`src/rtl/sdram_arbiter.sv`:
```
// Two-master Avalon-MM arbiter in front of the SDRAM controller, with a read-tag FIFO that
// routes pipelined responses. Define SDRAM_ARB_PRIO_EN for m0 strict priority (default round-robin).
module sdram_arbiter #(
  parameter int unsigned ADDR_W      = 24,
  parameter int unsigned DATA_W      = 16,
  parameter int unsigned MAX_PENDING = 8,
  parameter int unsigned HOLD_MAX    = 8
) (
  input  logic                clk_clk,
  input  logic                reset_reset_n,
  input  logic [ADDR_W-1:0]   m0_address,
  input  logic                m0_read,
  input  logic                m0_write,
  input  logic [DATA_W-1:0]   m0_writedata,
  input  logic [DATA_W/8-1:0] m0_byteenable,
  output logic                m0_waitrequest,
  output logic [DATA_W-1:0]   m0_readdata,
  output logic                m0_readdatavalid,
  input  logic [ADDR_W-1:0]   m1_address,
  input  logic                m1_read,
  input  logic                m1_write,
  input  logic [DATA_W-1:0]   m1_writedata,
  input  logic [DATA_W/8-1:0] m1_byteenable,
  output logic                m1_waitrequest,
  output logic [DATA_W-1:0]   m1_readdata,
  output logic                m1_readdatavalid,
  output logic [ADDR_W-1:0]   s_address,
  output logic [DATA_W-1:0]   s_writedata,
  output logic [DATA_W/8-1:0] s_byteenable,
  output logic                s_read,
  output logic                s_write,
  input  logic                s_waitrequest,
  input  logic [DATA_W-1:0]   s_readdata,
  input  logic                s_readdatavalid,
  output logic                rsp_err
);

`ifdef SDRAM_ARB_PRIO_EN
  localparam bit PrioEn = 1'b1;
`else
  localparam bit PrioEn = 1'b0;
`endif
  localparam int unsigned PtrW  = (MAX_PENDING > 1) ? $clog2(MAX_PENDING) : 1;
  localparam int unsigned CntW  = $clog2(MAX_PENDING + 1);
  localparam int unsigned HoldW = $clog2(HOLD_MAX + 1);

  typedef enum logic [1:0] {StIdle, StGnt0, StGnt1} state_e;

  state_e                 state_q, state_d;
  logic                   last_q, last_d;
  logic [HoldW-1:0]       hold_q, hold_d;
  logic [MAX_PENDING-1:0] tag_q;
  logic [PtrW-1:0]        wr_ptr_q, rd_ptr_q;
  logic [CntW-1:0]        cnt_q;
  logic                   rsp_err_q;

  logic req0, req1, full, empty, accept, push, pop, head, hold_limit;

  function automatic logic [PtrW-1:0] ptr_inc(input logic [PtrW-1:0] p);
    return (p == PtrW'(MAX_PENDING - 1)) ? '0 : p + PtrW'(1);
  endfunction

  assign req0       = m0_read | m0_write;
  assign req1       = m1_read | m1_write;
  assign full       = (cnt_q == CntW'(MAX_PENDING));
  assign empty      = (cnt_q == '0);
  assign hold_limit = (hold_q >= HoldW'(HOLD_MAX - 1));

  // Slave-side mux; a full tag FIFO blocks reads only, writes still flow.
  always_comb begin
    s_address      = '0;
    s_writedata    = '0;
    s_byteenable   = '0;
    s_read         = 1'b0;
    s_write        = 1'b0;
    m0_waitrequest = 1'b1;
    m1_waitrequest = 1'b1;
    case (state_q)
      StGnt0: begin
        s_address      = m0_address;
        s_writedata    = m0_writedata;
        s_byteenable   = m0_byteenable;
        s_read         = m0_read & ~full;
        s_write        = m0_write;
        m0_waitrequest = s_waitrequest | (m0_read & full);
      end
      StGnt1: begin
        s_address      = m1_address;
        s_writedata    = m1_writedata;
        s_byteenable   = m1_byteenable;
        s_read         = m1_read & ~full;
        s_write        = m1_write;
        m1_waitrequest = s_waitrequest | (m1_read & full);
      end
      default: ;
    endcase
  end

  assign accept           = (s_read | s_write) & ~s_waitrequest;
  assign push             = accept & s_read;
  assign pop              = s_readdatavalid & ~empty;
  assign head             = tag_q[rd_ptr_q];
  assign m0_readdatavalid = pop & ~head;
  assign m1_readdatavalid = pop & head;
  assign m0_readdata      = s_readdata;
  assign m1_readdata      = s_readdata;
  assign rsp_err          = rsp_err_q;

  // Grant only moves when the holder is not mid-stall: it dropped its request or was accepted.
  always_comb begin
    state_d = state_q;
    last_d  = last_q;
    hold_d  = hold_q;
    case (state_q)
      StIdle: begin
        if (req0 && (!req1 || PrioEn || last_q)) state_d = StGnt0;
        else if (req1)                           state_d = StGnt1;
      end
      StGnt0: begin
        if (!req0)                                            state_d = req1 ? StGnt1 : StIdle;
        else if (accept && req1 && !PrioEn && hold_limit)     state_d = StGnt1;
      end
      StGnt1: begin
        if (!req1)                                            state_d = req0 ? StGnt0 : StIdle;
        else if (accept && req0 && (PrioEn || hold_limit))    state_d = StGnt0;
      end
      default: state_d = StIdle;
    endcase
    if (state_d != state_q) begin
      hold_d = '0;
      if (state_q != StIdle) last_d = (state_q == StGnt1);
    end else if (accept && hold_q != HoldW'(HOLD_MAX)) begin
      hold_d = hold_q + HoldW'(1);
    end
  end

  always_ff @(posedge clk_clk or negedge reset_reset_n) begin
    if (!reset_reset_n) begin
      state_q <= StIdle;
      last_q  <= 1'b1;
      hold_q  <= '0;
    end else begin
      state_q <= state_d;
      last_q  <= last_d;
      hold_q  <= hold_d;
    end
  end

  always_ff @(posedge clk_clk or negedge reset_reset_n) begin
    if (!reset_reset_n) begin
      tag_q     <= '0;
      wr_ptr_q  <= '0;
      rd_ptr_q  <= '0;
      cnt_q     <= '0;
      rsp_err_q <= 1'b0;
    end else begin
      if (push) begin
        tag_q[wr_ptr_q] <= (state_q == StGnt1);
        wr_ptr_q        <= ptr_inc(wr_ptr_q);
      end
      if (pop) rd_ptr_q <= ptr_inc(rd_ptr_q);
      if (push && !pop)      cnt_q <= cnt_q + CntW'(1);
      else if (pop && !push) cnt_q <= cnt_q - CntW'(1);
      if (s_readdatavalid && empty) rsp_err_q <= 1'b1;
    end
  end

endmodule
```
`config.mk`:
```
export PLATFORM = asap7
export DESIGN_NAME = sdram_arbiter
export DESIGN_NICKNAME = d
export VERILOG_FILES = /design/src/rtl/sdram_arbiter.sv
export SDC_FILE = /design/constraint.sdc
export NUM_CORES = 1
export LEC_CHECK = 0
export BUFFER_PORTS_ARGS = -buffer_cell BUFx2_ASAP7_75t_R
export CORE_MARGIN = 1
export CORE_UTILIZATION = 47
export CORNER = TC
export DETAILED_ROUTE_END_ITERATION = 7
export PLACE_DENSITY = 0.89
export REMOVE_ABC_BUFFERS = 1
export SLEW_MARGIN = 15
export SYNTH_ARGS = -nofsm -noshare
export SYNTH_HDL_FRONTEND = slang
export SYNTH_SLANG_ARGS = --single-unit
```
`constraint.sdc`:
```
# times in ps, capacitances in fF
create_clock -name clk_clk -period 580 [get_ports clk_clk]
set_clock_uncertainty 10 [all_clocks]
set_input_delay 87 -clock clk_clk [delete_from_list [all_inputs] [get_ports clk_clk]]
set_output_delay 87 -clock clk_clk [all_outputs]
set_load 3 [all_outputs]
```
==> results.yml, run 1 <==
die:
  starting_density_pct: 49.1
  rows: 30
  die_height_um: 10.4
  design.core.area_um2: 67.4
  die_w_um: 10.4
  die_area_um2: 108
  io_pins: 189
route:
  route.layer.m2.wl_um: 260
  wl_m4_um: 140
  drt-initial-drc-count: 74
  dr_wl_m3_um: 400
  postRouteAntennaNets: 0
  vias: 2992
  vias_per_cell: 6.80
  route.detailed.wl_per_inst_um: 2.09
  drtPass1Iterations: 3
  remaining_drc_errors: 0
  postRouteWirelength_um: 919
cts:
  clock_path_buffers: 2
  cts.reportedPaths.clkPinSlew_ps: 44
  insertion_delay_ps: 51
  cts_made_buffers: 3
  post-cts-setup-buffer-count: 0
  ctsHtreeMaxLevel: 1
  clock-root-buffer: "BUFx2_ASAP7_75t_R"
  post_cts_resized: 0
  hold_buffer_count_at_cts: 0
  cts_num_sinks: 26
  clock_tree_from_tritoncts: "done"
timing:
  final-setup-viol-count: 0
  final-max-slew-violation-count: 0
  rsz0062_at_grt: "false"
  final_critical_path_time_including_i_o_delays_and_setup_ps: 455
  max-slew-margin-rel_pct: 63.1
  fin_setup_tns_ps: 0
  timing.final.hold_violations: 0
  min_period_over_period_pct: 78.5
  tightest_slew_ps: 118
  max_clock_freq_mhz: 2200
synthesis:
  ys.warnings.count: 1
  syn_inst: 256
  synth-seq-area-share_pct: 29.8
  mapped_area_um2: 33.1
  async_reset_ff_share_pct: 100
  ys_seq_elements: 26
  synth_top_flop_cell: "DFFASRHQNx1_ASAP7_75t_R"
  yosys.cell_types.count: 38
  syn_area_per_cell_um2: 0.129
critical_path:
  worstPathCellList: "NAND2x2 > AOI211x1 > AND2x4 > FAx1 > INVx1 > FAx1 > NOR3x1 > AO21x1 > XNOR2x1"
  crit_path_start: "state_q[0]"
  cell_family_contributing_the_most_delay_on_the_critical_path: "simple AND/OR/NAND/NOR gates"
  critical_path.slowest_cell: "DFFASRHQNx1_ASAP7_75t_R"
  worst-path-max-fanout: 12
  worst_path_largest_cell_delay_ps: 110
  start_kind: "flop"
  worst-path-buf-inv: 1
  critical_path.reg2reg.startpoint: "state_q[0]"
  cp_data_arrival_time_ps: 477
  path_common_cell: "FAx1_ASAP7_75t_R"
  r2r_slack_ps: 125
  critical_path_class: "reg2reg"
  crit_path_required_time_ps: 602
  r2r_cells: 9
  crit_path_end_kind: "flop"
  worstReg2RegEnd: "cnt_q[3]"
power:
  static_leakage_nw: 30.0
  internal_power_mw: 0.232
  comb_power_share_pct: 68.7
  proportion_of_power_drawn_by_the_clock_network_pct: 5.0
  pwr-share-seq_pct: 26.2
  power_density_nw_per_um2: 10300
  peakVddDrop_uv: 2960
  swShare_pct: 47.7
  switchingPower_mw: 0.212
job:
  drv.max_cap_violation_count: 0
grt:
  grt_pass1_wl_um: 1430
  grt_start_max_net_pins: 46
  grt_util_overall_pct: 10.2
  first_global_vias: 2998
  globalRoute.totalOverflow: 0
layout:
  seq_area_um2: 9.86
  fin_cells: 440
  fill_cells: 367
  multi_input_comb_area_um2: 18.4
  final_nets: 491
  drive_gt1_share_pct: 50.3
  most-common-layout-cells: "BUFx2_ASAP7_75t_R (143), AO22x1_ASAP7_75t_R (42), DFFASRHQNx1_ASAP7_75t_R (26), TIEHIx1_ASAP7_75t_R (26), INVx1_ASAP7_75t_R (22)"
  layout-area-overhead-vs-synth_pct: 29.6
  mostFrequentLayoutCell: "BUFx2_ASAP7_75t_R"
  antennaDiodeCount: 0
run_status:
  status: "complete, no violations"
place:
  dp_cells: 436
  numPortBuffers: 140
  dp_hpwl_um: 763
  finalWeightedCongestion: 0.597
min_path:
  hold_path.class: "in2async"
==> worst max-delay path by stage <==
stage                    end  depth (start not counted)
global route        cnt_q[3]                          9
CTS                 cnt_q[3]                          9
finish              cnt_q[3]                          9
floorplan           cnt_q[3]                          9
detailed placement  cnt_q[3]                          9
global placement    cnt_q[3]                          9
==> cells by family (layout without fill, tap and decap cells) <==
| family | count (synthesis) | after routing | synth area share [%] |
|---|---|---|---|
| AO/OA/AOI/OAI | 90 | 90 | 33.1 |
| XOR/XNOR | 9 | 9 | 4.45 |
| adder cells (fa/ha/maj) | 2 | 2 | 1.23 |
| buffers and inverters | 70 | 169 | 14.4 |
| flip-flops | 26 | 26 | 29.8 |
| other | 1 | 26 | 0.132 |
| AND/OR/NAND/NOR | 58 | 58 | 16.8 |
==> registers in the layout, summed over array words and instances, names as in the netlist <==
| name | count |
|---|---|
| cnt_q | 4 |
| last_q | 1 |
| tag_q | 8 |
| rd_ptr_q | 3 |
| wr_ptr_q | 3 |
| rsp_err | 1 |
| hold_q | 4 |
| state_q | 2 |
==> layer usage <==
| layer | track usage, % | vias to the layer above | part of all wire [%] |
|---|---|---|---|
| M1 | - | 1097 | - |
| M5 | 5.26 | 25 | 11 |
| M2 | 18.8 | 1468 | 28 |
| M4 | 6.28 | 135 | 15 |
| M6 | 1.91 | 0 | 1.7 |
| M3 | 18.8 | 267 | 44 |
| M7 | 0 | - | 0 |
==> cell usage after synthesis, types with 2 or more instances <==
| master | number | area share, % |
|---|---|---|
| AND2x2_ASAP7_75t_R | 9 | 2.4 |
| AND3x1_ASAP7_75t_R | 6 | 1.6 |
| AND4x2_ASAP7_75t_R | 4 | 1.4 |
| AO21x1_ASAP7_75t_R | 15 | 4.0 |
| AO21x2_ASAP7_75t_R | 3 | 0.93 |
| AO22x1_ASAP7_75t_R | 42 | 17 |
| AO32x1_ASAP7_75t_R | 2 | 0.71 |
| AOI211x1_ASAP7_75t_R | 5 | 2.6 |
| AOI21x1_ASAP7_75t_R | 3 | 1.1 |
| BUFx2_ASAP7_75t_R | 41 | 9.0 |
| BUFx3_ASAP7_75t_R | 2 | 0.53 |
| DFFASRHQNx1_ASAP7_75t_R | 26 | 30 |
| FAx1_ASAP7_75t_R | 2 | 1.2 |
| INVx1_ASAP7_75t_R | 22 | 2.9 |
| NAND2x1_ASAP7_75t_R | 12 | 3.2 |
| NOR2x1_ASAP7_75t_R | 9 | 2.4 |
| OA211x2_ASAP7_75t_R | 7 | 2.5 |
| OA21x2_ASAP7_75t_R | 5 | 1.5 |
| OA22x2_ASAP7_75t_R | 3 | 1.3 |
| OAI21x1_ASAP7_75t_R | 4 | 1.4 |
| OR2x2_ASAP7_75t_R | 2 | 0.53 |
| OR3x1_ASAP7_75t_R | 8 | 2.1 |
| OR5x1_ASAP7_75t_R | 3 | 1.1 |
| XNOR2x1_ASAP7_75t_R | 2 | 1.1 |
| XNOR2x2_ASAP7_75t_R | 6 | 2.9 |
==> stage by stage <==
step	setup WS (ps)	hold slack (ps)	cell area [um^2]	total power, mW	utilization (%)
6_report	125	34.0	42.9	0.443	63.7
3_3_place_gp	143	45.5	42.6	0.418	63.2
4_1_cts	127	37.0	42.9	0.445	63.7
3_5_place_dp	132	46.2	42.6	0.423	63.2
5_1_grt	106	35.4	42.9	0.460	63.7
2_1_floorplan	159	43.6	30.6	0.336	-
==> area by class of cell <==
type	count	area share (%)
tie	26	2.65
clock buffer	3	0.510
clock inverter	1	0.170
sequential	26	23.0
inverter	25	2.86
timing repair buffer	140	23.8
tap	60	4.08
multi-input combinational	159	42.9
==> power groups by stage <==
stage	Combinational, mW	Sequential [mW]	Clock, mW
2_1_floorplan	0.222	0.114	0
3_3_place_gp	0.300	0.117	0
3_5_place_dp	0.305	0.118	0
4_1_cts	0.306	0.116	0.0228
5_1_grt	0.318	0.119	0.0240
6_report	0.305	0.116	0.0223
(Power assumes the default switching activity.)
==> run 2, diff against run 1 <==
Settings changed: CORE_UTILIZATION 47 to 43, PLACE_DENSITY 0.89 to 0.82.
Clock period 580 ps to 420 ps, I/O delays scaled along.
==> results.yml, run 2 (synthesized netlist as in run 1, its figures left out) <==
run_status:
  status: "complete, no violations"
power:
  swShare_pct: 47.1
  internal_power_mw: 0.330
  proportion_of_power_drawn_by_the_clock_network_pct: 5.0
  static_leakage_nw: 30.9
  switchingPower_mw: 0.294
  peakVddDrop_uv: 3330
  comb_power_share_pct: 70.4
  power_density_nw_per_um2: 14300
  pwr-share-seq_pct: 24.6
  power.total_mw: 0.624
cts:
  cts_made_buffers: 3
  clock-root-buffer: "BUFx2_ASAP7_75t_R"
  cts.reportedPaths.clkPinSlew_ps: 47
  clock_tree_from_tritoncts: "done"
  insertion_delay_ps: 53
  ctsHtreeMaxLevel: 1
  clock_path_buffers: 2
  post_cts_resized: 0
  cts_num_sinks: 26
die:
  design.core.area_um2: 75.1
  rows: 32
  die_height_um: 10.8
  starting_density_pct: 44.0
  die_w_um: 10.8
  die_area_um2: 116
  io_pins: 189
layout:
  most-common-layout-cells: "BUFx2_ASAP7_75t_R (143), AO22x1_ASAP7_75t_R (42), DFFASRHQNx1_ASAP7_75t_R (26), TIEHIx1_ASAP7_75t_R (26), INVx1_ASAP7_75t_R (22)"
  biggest_register: "tag_q"
  layout-area-overhead-vs-synth_pct: 31.8
  mostFrequentLayoutCell: "BUFx2_ASAP7_75t_R"
  fin_cells: 451
  final_nets: 498
  max_ffs_per_register: 8
  layout_top_registers: "tag_q (8), cnt_q (4), hold_q (4)"
  drive_gt1_share_pct: 51.2
  fill_cells: 412
  antennaDiodeCount: 0
  seq_area_um2: 9.86
  finalInstanceArea_um2: 43.6
  multi_input_comb_area_um2: 18.4
route:
  vias: 2992
  postRouteAntennaNets: 0
  drt-initial-drc-count: 36
  vias_per_cell: 6.63
  route.detailed.wl_per_inst_um: 2.08
  postRouteWirelength_um: 937
  remaining_drc_errors: 0
  drtPass1Iterations: 3
place:
  dp_slack_ps: 55.3
  dp_hpwl_um: 786
  finalWeightedCongestion: 0.588
  dpl-instance-area_um2: 43.1
  dp_cells: 444
  numPortBuffers: 140
grt:
  grt_start_max_net_pins: 46
  first_global_vias: 2914
  globalRoute.totalOverflow: 0
  grt_util_overall_pct: 9.47
  grt_pass1_wl_um: 1380
critical_path:
  worst-path-max-fanout: 23
  critical_path_class: "reg2out"
  crit_path_start: "state_q[0]"
  crit_path_required_time_ps: 347
  cell_family_contributing_the_most_delay_on_the_critical_path: "buffers and inverters"
  r2r_cells: 10
  worstReg2RegEnd: "cnt_q[3]"
  cp_data_arrival_time_ps: 332
  start_kind: "flop"
  crit_path_end_kind: "output pin"
  critical_path.reg2reg.startpoint: "cnt_q[0]"
  critical_path.slowest_cell: "DFFASRHQNx1_ASAP7_75t_R"
  path_common_cell: "BUFx3_ASAP7_75t_R"
  r2r_slack_ps: 54
  worst_path_largest_cell_delay_ps: 82
  worstPathCellList: "BUFx3 > INVx1 > AND2x2 > BUFx3 > AO22x1 > BUFx2"
  worst-path-buf-inv: 4
job:
  drv.max_cap_violation_count: 0
timing:
  min_period_over_period_pct: 96.4
  max-slew-margin-rel_pct: 63.9
  final-max-slew-violation-count: 0
  tightest_slew_ps: 115
  timing.final.hold_violations: 0
  layout_setup_ws_ps: 15.3
  fin_setup_tns_ps: 0
  max_clock_freq_mhz: 2470
  final-setup-viol-count: 0
  final_critical_path_time_including_i_o_delays_and_setup_ps: 405
min_path:
  hold_path.class: "in2async"
-- run 2: metrics by stage --
step	util (%)	hold WS [ps]
floorplan	-	26.3
global route	58.1	12.9
finish	58.1	11.2
global placement	57.3	45.9
detailed placement	57.3	46.2
CTS	57.7	11.5
-- run 2: metal layers --
| layer | track usage [%] | vias to the layer above | routed length (um) |
|---|---|---|---|
| M7 | 0 | - | 0 |
| M2 | 18.7 | 1478 | 282 |
| M3 | 16.4 | 236 | 386 |
| M1 | - | 1110 | - |
| M4 | 5.60 | 140 | 124 |
| M5 | 5.14 | 26 | 122 |
| M6 | 2.23 | 2 | 20 |
-- run 2: final cells by class --
type / count / area share [%]
Tap cell: 64 / 4.28
Inverter: 25 / 2.81
Clock inverter: 1 / 0.167
Multi-Input combinational cell: 159 / 42.2
Tie cell: 26 / 2.61
Timing Repair Buffer: 147 / 24.8
Sequential cell: 26 / 22.6
Clock buffer: 3 / 0.502
-- run 2: worst max path at each step --
| stage | endpoint | depth (start not counted) |
|---|---|---|
| global placement | cnt_q[3] | 10 |
| floorplan | cnt_q[3] | 9 |
| CTS | s_address[7] | 6 |
| finish | s_address[7] | 6 |
| detailed placement | cnt_q[3] | 10 |
| global route | s_writedata[8] | 6 |
-- run 2: power groups by stage --
stage	combinational, mW	sequential [mW]	clock, mW
after global routing	0.460	0.157	0.0335
after floorplan	0.306	0.158	0
final	0.439	0.154	0.0310
after CTS	0.434	0.155	0.0317
after detailed placement	0.432	0.158	0
after global placement	0.429	0.157	0
-- run 2: timing repair --
action                                  4_1_cts  5_1_grt
hold buffers                                  0        0
setup buffers                                 0        3
endpoints found under the setup margin        0       21
==> run 3, diff against run 2 <==
Clock period 420 ps to 380 ps, I/O delays scaled along.
==> results.yml, run 3 (synthesized netlist as in run 1, its figures left out) <==
route:
  postRouteWirelength_um: 939
  vias_per_cell: 6.62
  drtPass1Iterations: 4
  route.detailed.wl_per_inst_um: 2.06
  postRouteAntennaNets: 0
  remaining_drc_errors: 0
  vias: 3012
  drt-initial-drc-count: 71
critical_path:
  crit_path_end_kind: "output pin"
  start_kind: "flop"
  crit_path_required_time_ps: 313
  critical_path_class: "reg2out"
  worst-path-max-fanout: 42
  cp_data_arrival_time_ps: 298
power:
  pwr-share-seq_pct: 23.1
  static_leakage_nw: 31.3
  peakVddDrop_uv: 3920
  comb_power_share_pct: 72.0
  switchingPower_mw: 0.327
  power.total_mw: 0.699
  proportion_of_power_drawn_by_the_clock_network_pct: 4.9
  power_density_nw_per_um2: 15900
  swShare_pct: 46.7
  internal_power_mw: 0.372
job:
  drv.max_cap_violation_count: 0
grt:
  globalRoutem2Util_pct: 20.1
  globalRoute.totalOverflow: 0
  first_global_vias: 3002
  grtUsagem3_pct: 16.4
  grt.m4_usage_pct: 4.95
  grt_start_max_net_pins: 46
  grt_util_overall_pct: 9.57
  grt-busiest-layer: "M2"
  grt_pass1_wl_um: 1410
die:
  rows: 32
  io_pins: 189
  die_height_um: 10.8
  die_area_um2: 116
  die_w_um: 10.8
  starting_density_pct: 44.0
  design.core.area_um2: 75.1
layout:
  mostFrequentLayoutCell: "BUFx2_ASAP7_75t_R"
  multi_input_comb_area_um2: 18.4
  final_nets: 502
  drive_gt1_share_pct: 51.7
  most-common-layout-cells: "BUFx2_ASAP7_75t_R (143), AO22x1_ASAP7_75t_R (42), DFFASRHQNx1_ASAP7_75t_R (26), TIEHIx1_ASAP7_75t_R (26), INVx1_ASAP7_75t_R (22)"
  max_ffs_per_register: 8
  layout_top_registers: "tag_q (8), cnt_q (4), hold_q (4)"
  finalInstanceArea_um2: 44.0
  layout.core_utilization_pct: 58.6
  fill_cells: 406
  seq_area_um2: 9.86
  biggest_register: "tag_q"
  layout-area-overhead-vs-synth_pct: 33.0
  antennaDiodeCount: 0
cts:
  clock_path_buffers: 2
  insertion_delay_ps: 51
  hold_buffer_count_at_cts: 0
  cts_made_buffers: 3
  ctsHtreeMaxLevel: 1
  clock_tree_from_tritoncts: "done"
  clock-root-buffer: "BUFx2_ASAP7_75t_R"
  cts_num_sinks: 26
  cts.reportedPaths.clkPinSlew_ps: 44
timing:
  rsz0062_at_grt: "false"
  final-setup-viol-count: 0
  hold_worst_slack_ps: 4.97
  min_period_over_period_pct: 96.1
  max_clock_freq_mhz: 2740
  max-slew-margin-rel_pct: 64.0
  timing.final.hold_violations: 0
  tightest_slew_ps: 115
  final_critical_path_time_including_i_o_delays_and_setup_ps: 365
  final-max-slew-violation-count: 0
place:
  dp_hpwl_um: 782
  numPortBuffers: 140
  finalWeightedCongestion: 0.582
  dpl-instance-area_um2: 43.5
min_path:
  hold_path.class: "in2async"
run_status:
  status: "complete, no violations"
## run 3: cell count changes in the layout (fill, tap and decap cells not counted)
cell,previous run,this run
BUFx4f_ASAP7_75t_R,0,1
BUFx3_ASAP7_75t_R,7,10
## run 3: final timing paths
check | start | endpoint | slack, ps | cells past startpoint
worst max register to register | cnt_q[3] | cnt_q[3] | 37 | 10
worst min-delay path | reset_reset_n | rsp_err | 5 | 1
worst min register to register | rsp_err | rsp_err | 45 | 1
worst max-delay path | state_q[0] | s_address[7] | 15 | 6
min in group clk_clk | s_readdatavalid | rsp_err | 12 | 3
max in group asynchronous | reset_reset_n | last_q | 295 | 1
## run 3: per-layer routing
metal	routed length [um]	part of all wire, %
M6	18	1.9
M4	131	14
M7	0	0
M3	370	39
M2	285	30
M5	133	14
## run 3: cell type report
| type | instances | area share (%) |
|---|---|---|
| Timing Repair Buffer | 151 | 25.5 |
| Inverter | 25 | 2.78 |
| Tie cell | 26 | 2.59 |
| Sequential cell | 26 | 22.4 |
| Multi-Input combinational cell | 159 | 41.9 |
| Clock buffer | 3 | 0.497 |
| Clock inverter | 1 | 0.166 |
| Tap cell | 64 | 4.24 |
## run 3: repair_timing
action | in CTS | in global routing
gates resized for setup | 0 | 1
setup buffers | 1 | 1
setup endpoints to repair | 42 | 42
## run 3: stage by stage
stage / worst slack, ps / cells / setup TNS (ps)
final: 15.0 / 455 / 0
after global placement: 40.8 / 449 / 0
after detailed placement: 38.9 / 449 / 0
after global routing: 6.21 / 455 / 0
after floorplan: -41.1 / 236 / -49.8
after CTS: 0.358 / 454 / 0
## run 3: worst max-delay path: stages (launching register included)
cell	delay (ps)
DFFASRHQNx1_ASAP7_75t_R	68
BUFx3_ASAP7_75t_R	30
INVx1_ASAP7_75t_R	13
AND2x2_ASAP7_75t_R	25
BUFx4f_ASAP7_75t_R	30
AO22x1_ASAP7_75t_R	42
BUFx2_ASAP7_75t_R	26
## run 3: power groups by stage
stage	registers, mW	logic, mW	clock network [mW]
3_3_place_gp	0.168	0.490	0
4_1_cts	0.163	0.499	0.0353
3_5_place_dp	0.168	0.494	0
2_1_floorplan	0.175	0.338	0
5_1_grt	0.165	0.527	0.0368
6_report	0.162	0.503	0.0344
